===== src/rtl/biquad8_coeff_loader.sv =====
// Serial coefficient loader for the biquad8 filter: stages host words locally, then shifts
// them into the filter's B-register cascade highest index first and optionally commits them.
module biquad8_coeff_loader #(
   parameter int unsigned NCOEFF      = 2,
   parameter int unsigned WR_GAP      = 1,
   parameter bit          AUTO_UPDATE = 1'b1,
   localparam int unsigned AdrW       = (NCOEFF > 1) ? $clog2(NCOEFF) : 1
) (
   input  logic            clk,
   input  logic            rst,
   input  logic [AdrW-1:0] stage_adr_i,
   input  logic [17:0]     stage_dat_i,
   input  logic            stage_wr_i,
   input  logic            load_i,
   input  logic            update_i,
   output logic            busy_o,
   output logic            done_o,
   output logic [17:0]     coeff_dat_o,
   output logic            coeff_wr_o,
   output logic            coeff_update_o
);

   localparam int unsigned CntW = (WR_GAP > 1) ? $clog2(WR_GAP) : 1;

   typedef enum logic [2:0] {StIdle, StShift, StGap, StSettle, StUpdate} state_e;

   state_e            state_q, state_d;
   logic [AdrW-1:0]   idx_q, idx_d;
   logic [CntW-1:0]   cnt_q, cnt_d;
   logic [17:0]       dat_q, dat_d;
   logic              done_q, done_d;
   logic [17:0]       staging_q [NCOEFF];
   logic [17:0]       staging_d [NCOEFF];

   // State register
   always_ff @(posedge clk) begin
      if (rst) begin
         state_q <= StIdle;
         idx_q   <= '0;
         cnt_q   <= '0;
         dat_q   <= '0;
         done_q  <= 1'b0;
         for (int i = 0; i < int'(NCOEFF); i++) begin
            staging_q[i] <= '0;
         end
      end else begin
         state_q <= state_d;
         idx_q   <= idx_d;
         cnt_q   <= cnt_d;
         dat_q   <= dat_d;
         done_q  <= done_d;
         for (int i = 0; i < int'(NCOEFF); i++) begin
            staging_q[i] <= staging_d[i];
         end
      end
   end

   // Staging writes are only honoured while idle
   always_comb begin
      for (int i = 0; i < int'(NCOEFF); i++) begin
         staging_d[i] = staging_q[i];
      end
      if (stage_wr_i && (state_q == StIdle) && (32'(stage_adr_i) < NCOEFF)) begin
         staging_d[stage_adr_i] = stage_dat_i;
      end
   end

   // Next-state logic
   always_comb begin
      state_d = state_q;
      idx_d   = idx_q;
      cnt_d   = cnt_q;
      done_d  = 1'b0;
      unique case (state_q)
         StIdle: begin
            if (load_i) begin
               state_d = StShift;
               idx_d   = AdrW'(NCOEFF - 1);
            end else if (update_i) begin
               state_d = StUpdate;
            end
         end
         StShift: begin
            if (idx_q == '0) begin
               state_d = StSettle;
               cnt_d   = CntW'(1);
            end else begin
               state_d = StGap;
               cnt_d   = CntW'(WR_GAP - 1);
            end
         end
         StGap: begin
            if (cnt_q == '0) begin
               state_d = StShift;
               idx_d   = idx_q - 1'b1;
            end else begin
               cnt_d = cnt_q - 1'b1;
            end
         end
         StSettle: begin
            if (cnt_q == '0) begin
               if (AUTO_UPDATE) begin
                  state_d = StUpdate;
               end else begin
                  state_d = StIdle;
                  done_d  = 1'b1;
               end
            end else begin
               cnt_d = cnt_q - 1'b1;
            end
         end
         StUpdate: begin
            state_d = StIdle;
            done_d  = 1'b1;
         end
         default: state_d = StIdle;
      endcase
   end

   // Data is registered on entry to SHIFT so it holds through the following GAP/SETTLE cycle
   always_comb begin
      dat_d = dat_q;
      if (state_d == StShift) begin
         dat_d = staging_d[idx_d];
      end
   end

   // Outputs
   always_comb begin
      busy_o         = 1'b1;
      coeff_wr_o     = 1'b0;
      coeff_update_o = 1'b0;
      unique case (state_q)
         StIdle:   busy_o = 1'b0;
         StShift:  coeff_wr_o = 1'b1;
         StUpdate: coeff_update_o = 1'b1;
         default:  ;
      endcase
      done_o      = done_q;
      coeff_dat_o = dat_q;
   end

endmodule


===== config.mk =====
export PLATFORM = asap7
export DESIGN_NAME = biquad8_coeff_loader
export DESIGN_NICKNAME = d
export VERILOG_FILES = /design/src/rtl/biquad8_coeff_loader.sv
export SDC_FILE = /design/constraint.sdc
export NUM_CORES = 1
export LEC_CHECK = 0
export ABC_AREA = 1
export BUFFER_PORTS_ARGS = -buffer_cell BUFx4_ASAP7_75t_R
export CORE_MARGIN = 1.5
export CORE_UTILIZATION = 33
export CORNER = WC
export CTS_CLUSTER_SIZE = 24
export DETAILED_ROUTE_END_ITERATION = 8
export PLACE_DENSITY_LB_ADDON = 0.3
export SETUP_SLACK_MARGIN = 30.0
export SLEW_MARGIN = 20
export SYNTH_ARGS = -nofsm -noshare
export SYNTH_HDL_FRONTEND = slang
export SYNTH_SLANG_ARGS = --single-unit

===== constraint.sdc =====
# times in ps, capacitances in fF
create_clock -name clk -period 625 [get_ports clk]
set_clock_uncertainty 10 [all_clocks]
set_input_delay 31.25 -clock clk [delete_from_list [all_inputs] [get_ports clk]]
set_output_delay 31.25 -clock clk [all_outputs]
set_load 1 [all_outputs]

==> impl_results.md, run 1 <==
* Status: finished clean
* Half-perimeter wire length after detailed placement at 647 um
* Shortest period the worst path allows at 488 ps
* Post-route clock period utilization at between 70% and 80%
* Mean instance size in the synthesized netlist at approximately 0.13 um2
* Post-synthesis sequential area ratio at 35.8%
* CTS hold repair buffers at 4
* Parity-gate share of the synthesized area counting xor and xnor cells at 0%
* Vias per std cell at 6.10
* Final core utilization at 39.2%
* Count of mapped cells out of synthesis at approximately 390
* Number of port buffers at 45
* Leak at about 680 nW
* Total Neg Setup Slack at 0 ps
* Overall die height at approximately 15 um
* Number of buffers inserted to repair setup after CTS at 0
* Via count of the first global-routing pass at between 3,000 and 4,000
* Die Footprint at 230 um2
* Global-route wire length before repair at 1.50 mm
* WL M2 at roughly 400 um
* Top-Level Pins at 46
* Pin count of the biggest net entering global routing at 55
* Final number of max-transition violations at 0
* Combinational family with the most area after synthesis: compound AO/OA/AOI/OAI gates
* Relative slew margins at a little under two fifths
* Number of buffers created by CTS at 9
* Core box area at 144 um2
* Count of unique library cells instantiated by Yosys at 26
* CP Data Required Time at 682 ps
* Root buffer cell: BUFx4
* Drt initial violations at 45
* Total number of H-tree levels at 3
* DR vias at approximately 3,200
* Clock tree from TritonCTS: built
* Nets at 456
* Reg power frac at around 36%
* Total of cells resized after clock tree synthesis at 0
* Setup violation total in the final timing report at 0
* Clk Latency, worst-skew pair at 90 ps
* Fmax at 2.05 GHz
* Number of detailed-routing iterations run before antenna repair at 2
* GRT Overall Usage at 5.19%
* Fraction of layout instances using a drive strength above 1 at between 30% and 40%
* Type of element launching the critical path: register
* Power density over cell area at around 6300 nW/um2
* Aggregate global routing overflow at 0
* ANT nets after route at 0
* Die outline width at 15.2 um
* Fraction of power consumed by the clock network at 19.3%
* Top Metal Used: M5
* Routed wire length at 930 um
* Post-synthesis compound-gate area fraction at approximately 28%
* WL M3 at 425 um
* Hold Crit Class: in -> reg
* Clock Tree Buf Depth at 2
* Layout-stage area growth over the synthesis result at 15.9%
* Max FO, Critical Path at 19
* Share of power burned in combinational logic at 44.8%
* Net switching power at 0.134 mW
* Worst-path clk slew at 31 ps
* Cell Area, Synth at 48.8 um2
* Final worst setup slack at about 140 ps
* Fraction of the mapped netlist area in adder cells at 0%
* Proportion of total power due to net switching at 37.8%
* Yosys warnings at 1
* Number of storage elements in the synthesis netlist at 60
* Wire length on M4 at approximately 57 um
* Placer's final routability congestion estimate at 0.510
* Average wire length per cell after detail routing at 1.77 um
* Number of nets in the synthesized netlist at just over 400
* Maximum vdd ir drop at 1.82 mV
* Clock Sink Count at 60
* Internal power at roughly 0.22 mW
* Hold Violations, Final at 0
* Endpoint type of the worst setup path: register
* Arrival time at the worst endpoint at approximately 550 ps
* Max-cap violation count at 0
* Actual transition at the worst max-transition pin at 200 ps
* Number of rows in the core area at 44
* Critical path start-end classification: reg -> reg
* Residual DRC at 0
* Simple logic cell fraction of the synthesized area at 25.3%
* Worst setup slack before clock tree synthesis at 140 ps
* Diodes inserted at 0
* Setup repair after global routing missed its margin: no
* Starting utilization of the core area at 33.8%
==> final timing paths <==
path / startpoint / end / slack [ps] / cells past startpoint
min reg2reg: coeff_dat_o[13] / coeff_dat_o[13] / 87 / 3
max reg2reg: state_q[2] / coeff_dat_o[2] / 137 / 8
max: state_q[2] / coeff_dat_o[2] / 137 / 8
min: stage_dat_i[13] / staging_q[0][31] / 9 / 3
==> synthesized netlist by cell type <==
| library cell | instances | area [um2] |
|---|---|---|
| NAND2x1 | 25 | 2.19 |
| NOR2x1 | 11 | 0.962 |
| INVx1 | 61 | 2.67 |
| DFFHQNx1 | 60 | 17.5 |
| BUFx5 | 1 | 0.117 |
| NAND2x2 | 3 | 0.437 |
| BUFx6f | 6 | 0.875 |
| INVx2 | 2 | 0.117 |
| AO32x1 | 1 | 0.117 |
| AO21x1 | 1 | 0.0875 |
| BUFx2 | 15 | 1.09 |
| AND3x1 | 21 | 1.84 |
| NOR3x1 | 1 | 0.160 |
| BUFx12f | 1 | 0.262 |
| NOR3x2 | 1 | 0.292 |
| OA21x2 | 20 | 2.04 |
| AND2x2 | 36 | 3.15 |
| AOI21x1 | 38 | 4.43 |
| INVx5 | 1 | 0.102 |
| BUFx4f | 1 | 0.117 |
| OAI21x1 | 58 | 6.77 |
| NAND3x1 | 18 | 2.89 |
| NAND3x2 | 1 | 0.292 |
| BUFx4 | 1 | 0.102 |
| NOR2x2 | 1 | 0.146 |
| BUFx3 | 1 | 0.0875 |
==> critical path, stage by stage, from the launching register on <==
cell      delay, ps
DFFHQNx1        125
NAND2x1          44
INVx1            22
NAND2x1          29
NAND2x1          21
OAI21x1          26
BUFx2           114
OAI21x1          46
AOI21x1          22
==> per-stage QoR <==
step	instance area (um2)	std cells	hold slack (ps)	total power, mW
5_1_grt	56.6	524	1.64	0.371
2_1_floorplan	48.8	386	16.6	0.260
6_report	56.6	524	8.70	0.355
4_1_cts	56.1	522	5.46	0.359
3_5_place_dp	54.1	503	55.3	0.291
3_3_place_gp	54.1	503	54.9	0.291
==> layout by cell type (no fill, tap or decap), drive strengths merged <==
| cell | count |
|---|---|
| BUF | 76 |
| INV | 64 |
| DFFHQN | 60 |
| OAI21 | 58 |
| AOI21 | 38 |
| AND2 | 36 |
| NAND2 | 28 |
| AND3 | 21 |
| OA21 | 20 |
| NAND3 | 19 |
| NOR2 | 12 |
| NOR3 | 2 |
| AO32 | 1 |
| AO21 | 1 |
==> routing by layer <==
metal  global-route usage [%]  vias to the layer above
M1                          -                     1322
M3                       9.58                      130
M2                       11.5                     1712
M4                       2.16                       33
M5                       2.21                        0
M6                          0                        0
M7                          0                        -
==> power groups by stage <==
stage | logic [mW] | clock network, mW | registers, mW
final | 0.159 | 0.0685 | 0.128
after global routing | 0.170 | 0.0729 | 0.128
after global placement | 0.159 | 0 | 0.131
after floorplan | 0.130 | 0 | 0.130
after CTS | 0.161 | 0.0700 | 0.128
after detailed placement | 0.160 | 0 | 0.131
==> cells by family (layout without fill, tap and decap cells) <==
kind of cell / count (synthesis) / count (layout)
flip-flops: 60 / 60
AND/OR/NAND/NOR: 118 / 118
buffers and inverters: 90 / 140
AO/OA/AOI/OAI: 118 / 118
==> registers in the layout, indices dropped and copies added (netlist names) <==
register and count:
done_o 1, idx_q 1, state_q 3, coeff_dat_o 18
staging_q 36, cnt_q 1
==> area by class of cell <==
class                           count  area (um2)
Fill cell                         732        87.8
Sequential cell                    60        17.5
Timing Repair Buffer               61        6.09
Clock buffer                       15        1.71
Multi-Input combinational cell    236        25.8
Tap cell                           88        2.57
Inverter                           64        2.93
Power figures use the tool's default switching activity.
==> run 2: changes to the inputs <==
- ABC_AREA: 1 -> 0
- clock period: 625 -> 420 ps (I/O delays scaled with it)
==> run 2 against run 1 <==
Compared with the run above: worst setup slack worse by 120 ps; first-iteration DRC count up 51%; largest power group is now sequential cells; critical path type unchanged; die area fell by 9.4%; wire length rose by 3.7%; largest cell class unchanged; cell count down 8.2%; non-clock buffer count up 37; power grew 17%; via count increased by 1.0%; cell area is 7.1% lower.
==> impl_results.md, run 2 <==
* Pin count of the biggest net entering global routing at 28 (-49%)
* Root buffer cell: BUFx4
* Cell with the biggest individual delay on the critical path: DFFHQNx1
* Count of unique library cells instantiated by Yosys at 26 (unchanged)
* Post-route clock period utilization at 95.3% (+17 points)
* Worst path cell trace: AND5x2 > BUFx6f > NOR2x1 > AO21x1 > OR3x1 > AO32x1
* Register-to-register path setup slack at 20 ps (-117 ps)
* Layout fillers at 655 (-11%)
* Total number of H-tree levels at 3 (unchanged)
* Maximum vdd ir drop at 1.90 mV (+4.5%)
* Worst hold slack across all endpoints at 8.79 ps (+0.0925 ps)
* Max FO, Critical Path at 5 (-14)
* Routed wire length at 964 um (+3.7%)
* Average wire length per cell after detail routing at 2.00 um (+13%)
* Clock Sink Count at 60 (unchanged)
* Leading post-synthesis cells by cell area: DFFHQNx1 41%, NOR2x1 7.7%, OA21x2 6.4%
* Hold_sp: rst
* Max-cap violation count at 0 (unchanged)
* Fmax at 2.50 GHz (+22%)
* Actual transition at the worst max-transition pin at 144 ps (-56.5 ps)
* Fraction of registers with async set/reset at 0% (unchanged)
* Most frequent cells in the layout: 60 x DFFHQNx1, 53 x BUFx4, 41 x BUFx2
* Worst-path clk slew at 31 ps (about the same)
* Biggest area consumer among synthesized cells: DFFHQNx1
* Power density over cell area at 7920 nW/um2 (+26%)
* Final number of max-transition violations at 0 (unchanged)
* Die outline width at 14.4 um (-4.8%)
* Status: finished clean
* DR vias at 3,229 (+1.0%)
* Tot Pwr at 0.416 mW (+17%)
* Flip-flop count of the largest register, all copies and words added at 36 (unchanged)
* Register with the most flip-flops: staging_q
* Core box area at 126 um2 (-13%)
* Type of element launching the critical path: register
* Final worst setup slack at 19.9 ps (-117 ps)
* Final core utilization at 41.7% (+2.5 points)
* Number of nets in the synthesized netlist at 350 (-15%)
* Clk Latency, worst-skew pair at 89 ps (about the same)
* Hold path cells at 5 (+2)
* Diodes inserted at 0 (unchanged)
* GRT Overall Usage at 5.76% (+0.57 points)
* Shortest period the worst path allows at 400 ps (-88.2 ps)
* Aggregate global routing overflow at 0 (unchanged)
* CP Data Required Time at 494 ps (-188 ps)
* Layout-stage area growth over the synthesis result at 21.8%
* Fraction of layout instances using a drive strength above 1 at 41.9% (+9.1 points)
* Number of buffers created by CTS at 9 (unchanged)
* Vias per std cell at 6.71 (+10%)
* Number of rows in the core area at 41 (-6.8%)
* Mean instance size in the synthesized netlist at 0.132 um2 (+4.7%)
* Leak at 688 nW (+1.2%)
* Worst setup slack before clock tree synthesis at 4.67 ps (-135 ps)
* Global-route wire length before repair at 1.52 mm (+1.5%)
* Clock Tree Buf Depth at 2 (unchanged)
* Critical path start-end classification: reg -> reg
* Count of mapped cells out of synthesis at 326 (-16%)
* Clock tree from TritonCTS: built
* Capture endpoint of the worst hold path: done_o
* Half-perimeter wire length after detailed placement at 571 um (-12%)
* Yosys warnings at 1 (unchanged)
* Via count of the first global-routing pass at 3,025 (unchanged)
* Nets at 418 (-8.3%)
* Residual DRC at 0 (unchanged)
* Die Footprint at 208 um2 (-9.4%)
* Setup repair after global routing missed its margin: yes
* Total non-filler cell area in the finished layout at 52.6 um2 (-7.1%)
* Number of storage elements in the synthesis netlist at 60 (unchanged)
* Total Neg Setup Slack at 0 ps (unchanged)
* Setup violation total in the final timing report at 0 (unchanged)
* Finished Layout Cells at 481 (-8.2%)
* Worst flop-to-flop path startpoint: state_q[2]
* Top-Level Pins at 46 (unchanged)
* Placer's final routability congestion estimate at 0.500 (-2.0%)
* Area after DPL at 47.1 um2 (-13%)
* Hold Violations, Final at 0 (unchanged)
* Overall die height at 14.4 um (-4.8%)
* Count of placed standard cells including taps at 423 (-16%)
* Drt initial violations at 68 (+51%)
* Leading post-synthesis cells by instance count: 60 x DFFHQNx1, 38 x NOR2x1, 27 x OA21x2
* Area share of the largest cell type after synthesis at 40.5% (+4.7 points)
* Endpoint of the most critical register-to-register path: coeff_dat_o[16]
* Arrival time at the worst endpoint at 474 ps (-71 ps)
* Starting utilization of the core area at 34.2% (+0.40 points)
* Cell Area, Synth at 43.2 um2 (-12%)
* Number of detailed-routing iterations run before antenna repair at 4 (+2)
* Relative slew margins at 55.0% (+18 points)
* Worst reg-to-reg path cell count at 6 (-2)
* Number of port buffers at 45 (unchanged)
* Endpoint type of the worst setup path: register
* Most common cell in the synthesized netlist: DFFHQNx1
* ANT nets after route at 0 (unchanged)
* Top flip-flop cell by instance count after synthesis: DFFHQNx1
* Hold Crit Class: in -> reg
* Critical Path Max Stage Delay at 113 ps (-12 ps)
* Leading cell type in the layout, fill and taps excluded: DFFHQNx1
* Post-synthesis sequential area ratio at 40.5% (+4.7 points)
==> run 2: cell families (layout without fill, tap and decap cells) <==
group                  after synthesis  count (layout)  share of synthesized area (%)
AOI/OAI and AO/OA                   82              82                           21.5
buffers and inverters               70             141                           12.9
DFF                                 60              60                           40.5
and+or+nand+nor                    114             116                           25.1
==> run 2: layer usage <==
layer,routed length (um),track usage (%)
M2,398,12.7
M3,450,11.1
M7,0,0
M6,0,0
M4,76,1.93
M5,39,2.45
==> run 2: how the worst max path moves through the flow <==
stage | startpoint | endpoint | slack (ps)
global route | state_q[1] | coeff_dat_o[16] | 11
global placement | state_q[1] | coeff_dat_o[13] | 11
floorplan | state_q[1] | coeff_dat_o[15] | 0.2
CTS | state_q[1] | coeff_dat_o[17] | 24
finish | state_q[2] | coeff_dat_o[16] | 20
detailed placement | state_q[1] | coeff_dat_o[17] | 5
==> run 2: cell type report <==
class	count	area, um2	area share [%]
multi-input combinational	198	20.7	39.4
timing repair buffer	98	9.23	17.5
clock inverter	1	0.0729	0.139
sequential	60	17.5	33.3
clock buffer	15	1.44	2.74
tap	82	2.39	4.55
inverter	27	1.22	2.33
==> run 2: repair_timing <==
| action | 4_1_cts | 5_1_grt |
|---|---|---|
| pin swaps | 5 | 4 |
| hold buffers | 22 | 1 |
| setup buffers | 11 | 3 |
| resized for setup | 16 | 6 |
| setup endpoints to repair | 19 | 42 |
| hold endpoints to repair | 34 | 1 |
| cloned | 5 | 0 |
==> run 2: where the power goes <==
part	leakage, nW	total (mW)	internal, mW	switching, mW
logic	507	0.156	0.0842	0.0711
registers	158	0.169	0.162	0.00730
clock network	23.5	0.0911	0.0447	0.0464
==> run 2: worst max-delay path: cells and delay by family, from the launching register on <==
| family | cells | cell delay (ps) |
|---|---|---|
| AOI/OAI and AO/OA | 2 | 83 |
| buffers and inverters | 1 | 40 |
| DFF | 1 | 113 |
| and+or+nand+nor | 3 | 148 |
==> run 3: changes to the inputs <==
--- a/config.mk
+++ b/config.mk
@@ -13,5 +13,4 @@
 export CTS_CLUSTER_SIZE = 24
 export DETAILED_ROUTE_END_ITERATION = 8
-export PLACE_DENSITY_LB_ADDON = 0.3
 export SETUP_SLACK_MARGIN = 30.0
 export SLEW_MARGIN = 20
==> constraint.sdc (replaced) <==
# times in ps, capacitances in fF
create_clock -name clk -period 420 [get_ports clk]
set_clock_uncertainty 10 [all_clocks]
set_input_delay 42 -clock clk [delete_from_list [all_inputs] [get_ports clk]]
set_output_delay 42 -clock clk [all_outputs]
set_load 1 [all_outputs]
==> run 3 against run 2 <==
Compared with the run above: critical path depth stayed put; combinational power is 3% lower; via count fell by 4.8%; die area unchanged; power up 7.0%; core utilization is 0.87 points lower; worst setup slack better by 0.24 ps.
==> impl_results.md, run 3 (synthesis results as in run 2) <==
* Global-route wire length before repair at 1.43 mm (-6.0%)
* Worst path cell trace: AND5x2 > BUFx6f > NOR2x1 > AO21x1 > OR3x1 > AO32x1
* Maximum vdd ir drop at 2.33 mV (+23%)
* Starting utilization of the core area at 34.2% (unchanged)
* Root buffer cell: BUFx4
* WP depth at 6 (unchanged)
* Drt initial violations at 126 (+85%)
* ANT nets after route at 0 (unchanged)
* Routed wire length at 942 um (-2.3%)
* Buffers & Inverters on Critical Path at 1 (unchanged)
* Shortest period the worst path allows at 400 ps (-0.243 ps)
* Die Footprint at 208 um2 (unchanged)
* Setup violation total in the final timing report at 0 (unchanged)
* Flip-flop count of the largest register, all copies and words added at 36 (unchanged)
* Layout-stage area growth over the synthesis result at 19.3%
* Placer's final routability congestion estimate at 0.507 (+1.3%)
* Clock Tree Buf Depth at 2 (unchanged)
* Nets at 391 (-6.5%)
* Area after DPL at 47.1 um2 (about the same)
* Share of power burned in combinational logic at 34.2% (-3.2 points)
* Finished Layout Cells at 454 (-5.6%)
* Leak at 679 nW (-1.3%)
* Type of element launching the critical path: register
* Startpoint of the worst setup timing path: state_q[2]
* Die outline width at 14.4 um (unchanged)
* Worst flop-to-flop path startpoint: state_q[2]
* Overall die height at 14.4 um (unchanged)
* Relative slew margins at 58.3% (+3.2 points)
* Endpoint of the most critical register-to-register path: coeff_dat_o[10]
* Internal power at 0.317 mW (+9.0%)
* Total Neg Setup Slack at 0 ps (unchanged)
* Fraction of layout instances using a drive strength above 1 at 39.2% (-2.6 points)
* Fmax at 2.50 GHz (about the same)
* Critical Path Max Stage Delay at 113 ps (about the same)
* Aggregate global routing overflow at 0 (unchanged)
* Cell type group with the largest total delay on the critical path: simple AND/OR/NAND/NOR gates
* Hold Violations, Final at 0 (unchanged)
* Clock Sink Count at 60 (unchanged)
* Endpoint type of the worst setup path: register
* Reg power frac at 38.1% (-2.6 points)
* Net switching power at 0.128 mW (+2.7%)
* Half-perimeter wire length after detailed placement at 570 um (-0.21%)
* Clk Latency, worst-skew pair at 91 ps (+2 ps)
* Tot Pwr at 0.446 mW (+7.0%)
* Actual transition at the worst max-transition pin at 134 ps (-10.3 ps)
* Proportion of total power due to net switching at 28.7% (-1.2 points)
* Number of detailed-routing iterations run before antenna repair at 4 (unchanged)
* Via count of the first global-routing pass at 2,777 (-8.2%)
* Total non-filler cell area in the finished layout at 51.5 um2 (-2.1%)
* Final worst setup slack at 20.1 ps (+0.243 ps)
* Critical path start-end classification: reg -> reg
* Timing endpoint of the critical path: coeff_dat_o[10]
* GRT Overall Usage at 5.42% (-0.34 points)
* Post-route clock period utilization at 95.2% (about the same)
* Setup repair after global routing missed its margin: yes
* Hold Crit Class: in -> reg
* Clock tree from TritonCTS: built
* Max FO, Critical Path at 6 (+1)
* Core box area at 126 um2 (unchanged)
* Leading cell type in the layout, fill and taps excluded: DFFHQNx1
* Worst setup slack before clock tree synthesis at 8.37 ps (+3.69 ps)
* Final number of max-transition violations at 0 (unchanged)
* Number of rows in the core area at 41 (unchanged)
* Arrival time at the worst endpoint at 475 ps (about the same)
* Worst reg-to-reg path cell count at 6 (unchanged)
* Max-cap violation count at 0 (unchanged)
* Status: finished clean
* Residual DRC at 0 (unchanged)
* Top-Level Pins at 46 (unchanged)
* Diodes inserted at 0 (unchanged)
* Number of buffers created by CTS at 9 (unchanged)
* Average wire length per cell after detail routing at 2.07 um (+3.5%)
* Vias per std cell at 6.77 (+0.89%)
* Most frequent cells in the layout: 60 x DFFHQNx1, 51 x BUFx4, 35 x NOR2x1
* Pin count of the biggest net entering global routing at 37 (+32%)
* Number of port buffers at 45 (unchanged)
* Register with the most flip-flops: staging_q
* Count of placed standard cells including taps at 424 (+0.24%)
* Power density over cell area at 8650 nW/um2 (+9.3%)
* Fraction of power consumed by the clock network at 27.8% (+5.9 points)
* DR vias at 3,075 (-4.8%)
* Worst-path clk slew at 33 ps (+3 ps)
* Total number of H-tree levels at 3 (unchanged)
* Register-to-register path setup slack at 20 ps (about the same)
* Cell with the biggest individual delay on the critical path: DFFHQNx1
* CP Data Required Time at 495 ps (about the same)
[run 3: cell types whose count changed in the layout (fill, tap and decap cells not counted), sizes merged]
cell,delta
BUF,-27
[run 3: final cells by class]
class	count	area (um2)
multi-input cells	198	21.0
fillers	617	74.6
flip-flops and latches	60	17.5
repair buffers	71	7.26
well taps	82	2.39
clock buffers	15	2.07
clock inverters	1	0.0729
inverters	27	1.25
[run 3: power by group through the flow]
stage	clock, mW	sequential [mW]	combinational [mW]
finish	0.124	0.170	0.152
global route	0.129	0.170	0.161
CTS	0.124	0.169	0.146
detailed placement	0	0.174	0.139
global placement	0	0.174	0.138
floorplan	0	0.173	0.123
[run 3: worst min path at each step]
stage / depth (start not counted) / endpoint / from / slack [ps]
2_1_floorplan: 2 / state_q[0] / rst / 60
3_3_place_gp: 2 / coeff_dat_o[15] / coeff_dat_o[15] / 85
3_5_place_dp: 2 / coeff_dat_o[5] / coeff_dat_o[5] / 85
4_1_cts: 3 / staging_q[0][23] / rst / 9
5_1_grt: 3 / staging_q[0][14] / stage_dat_i[14] / 6
6_report: 3 / staging_q[0][10] / stage_dat_i[10] / 11
[run 3: per-stage QoR]
step	hold slack [ps]	utilization, %
detailed placement	85.3	37.3
floorplan	60.4	-
global route	5.83	40.8
global placement	84.8	37.3
finish	11.4	40.8
CTS	9.04	40.0
[run 3: worst min-delay path, delay by kind of cell]
family          cells  cell delay, ps
compound gates      1              34
buf+inv             1              36
simple gates        1              24
[run 3: metal layers]
| layer | vias up | part of all wire [%] | track usage [%] | routed length (um) |
|---|---|---|---|---|
| M5 | 0 | 3.9 | 2.34 | 37 |
| M3 | 172 | 46 | 9.71 | 433 |
| M6 | 0 | 0 | 0 | 0 |
| M7 | - | 0 | 0 | 0 |
| M1 | 1205 | - | - | - |
| M2 | 1663 | 42 | 12.8 | 398 |
| M4 | 35 | 7.6 | 1.88 | 72 |
[run 3: what timing repair did]
action                                  in CTS  in global routing
gates cloned                                 2                  3
setup buffers                                3                  5
gates resized for setup                     17                 13
endpoints found under the setup margin      21                 22
hold buffers                                 1                  0
hold endpoints to repair                     8                  0
pin swaps                                    3                  3
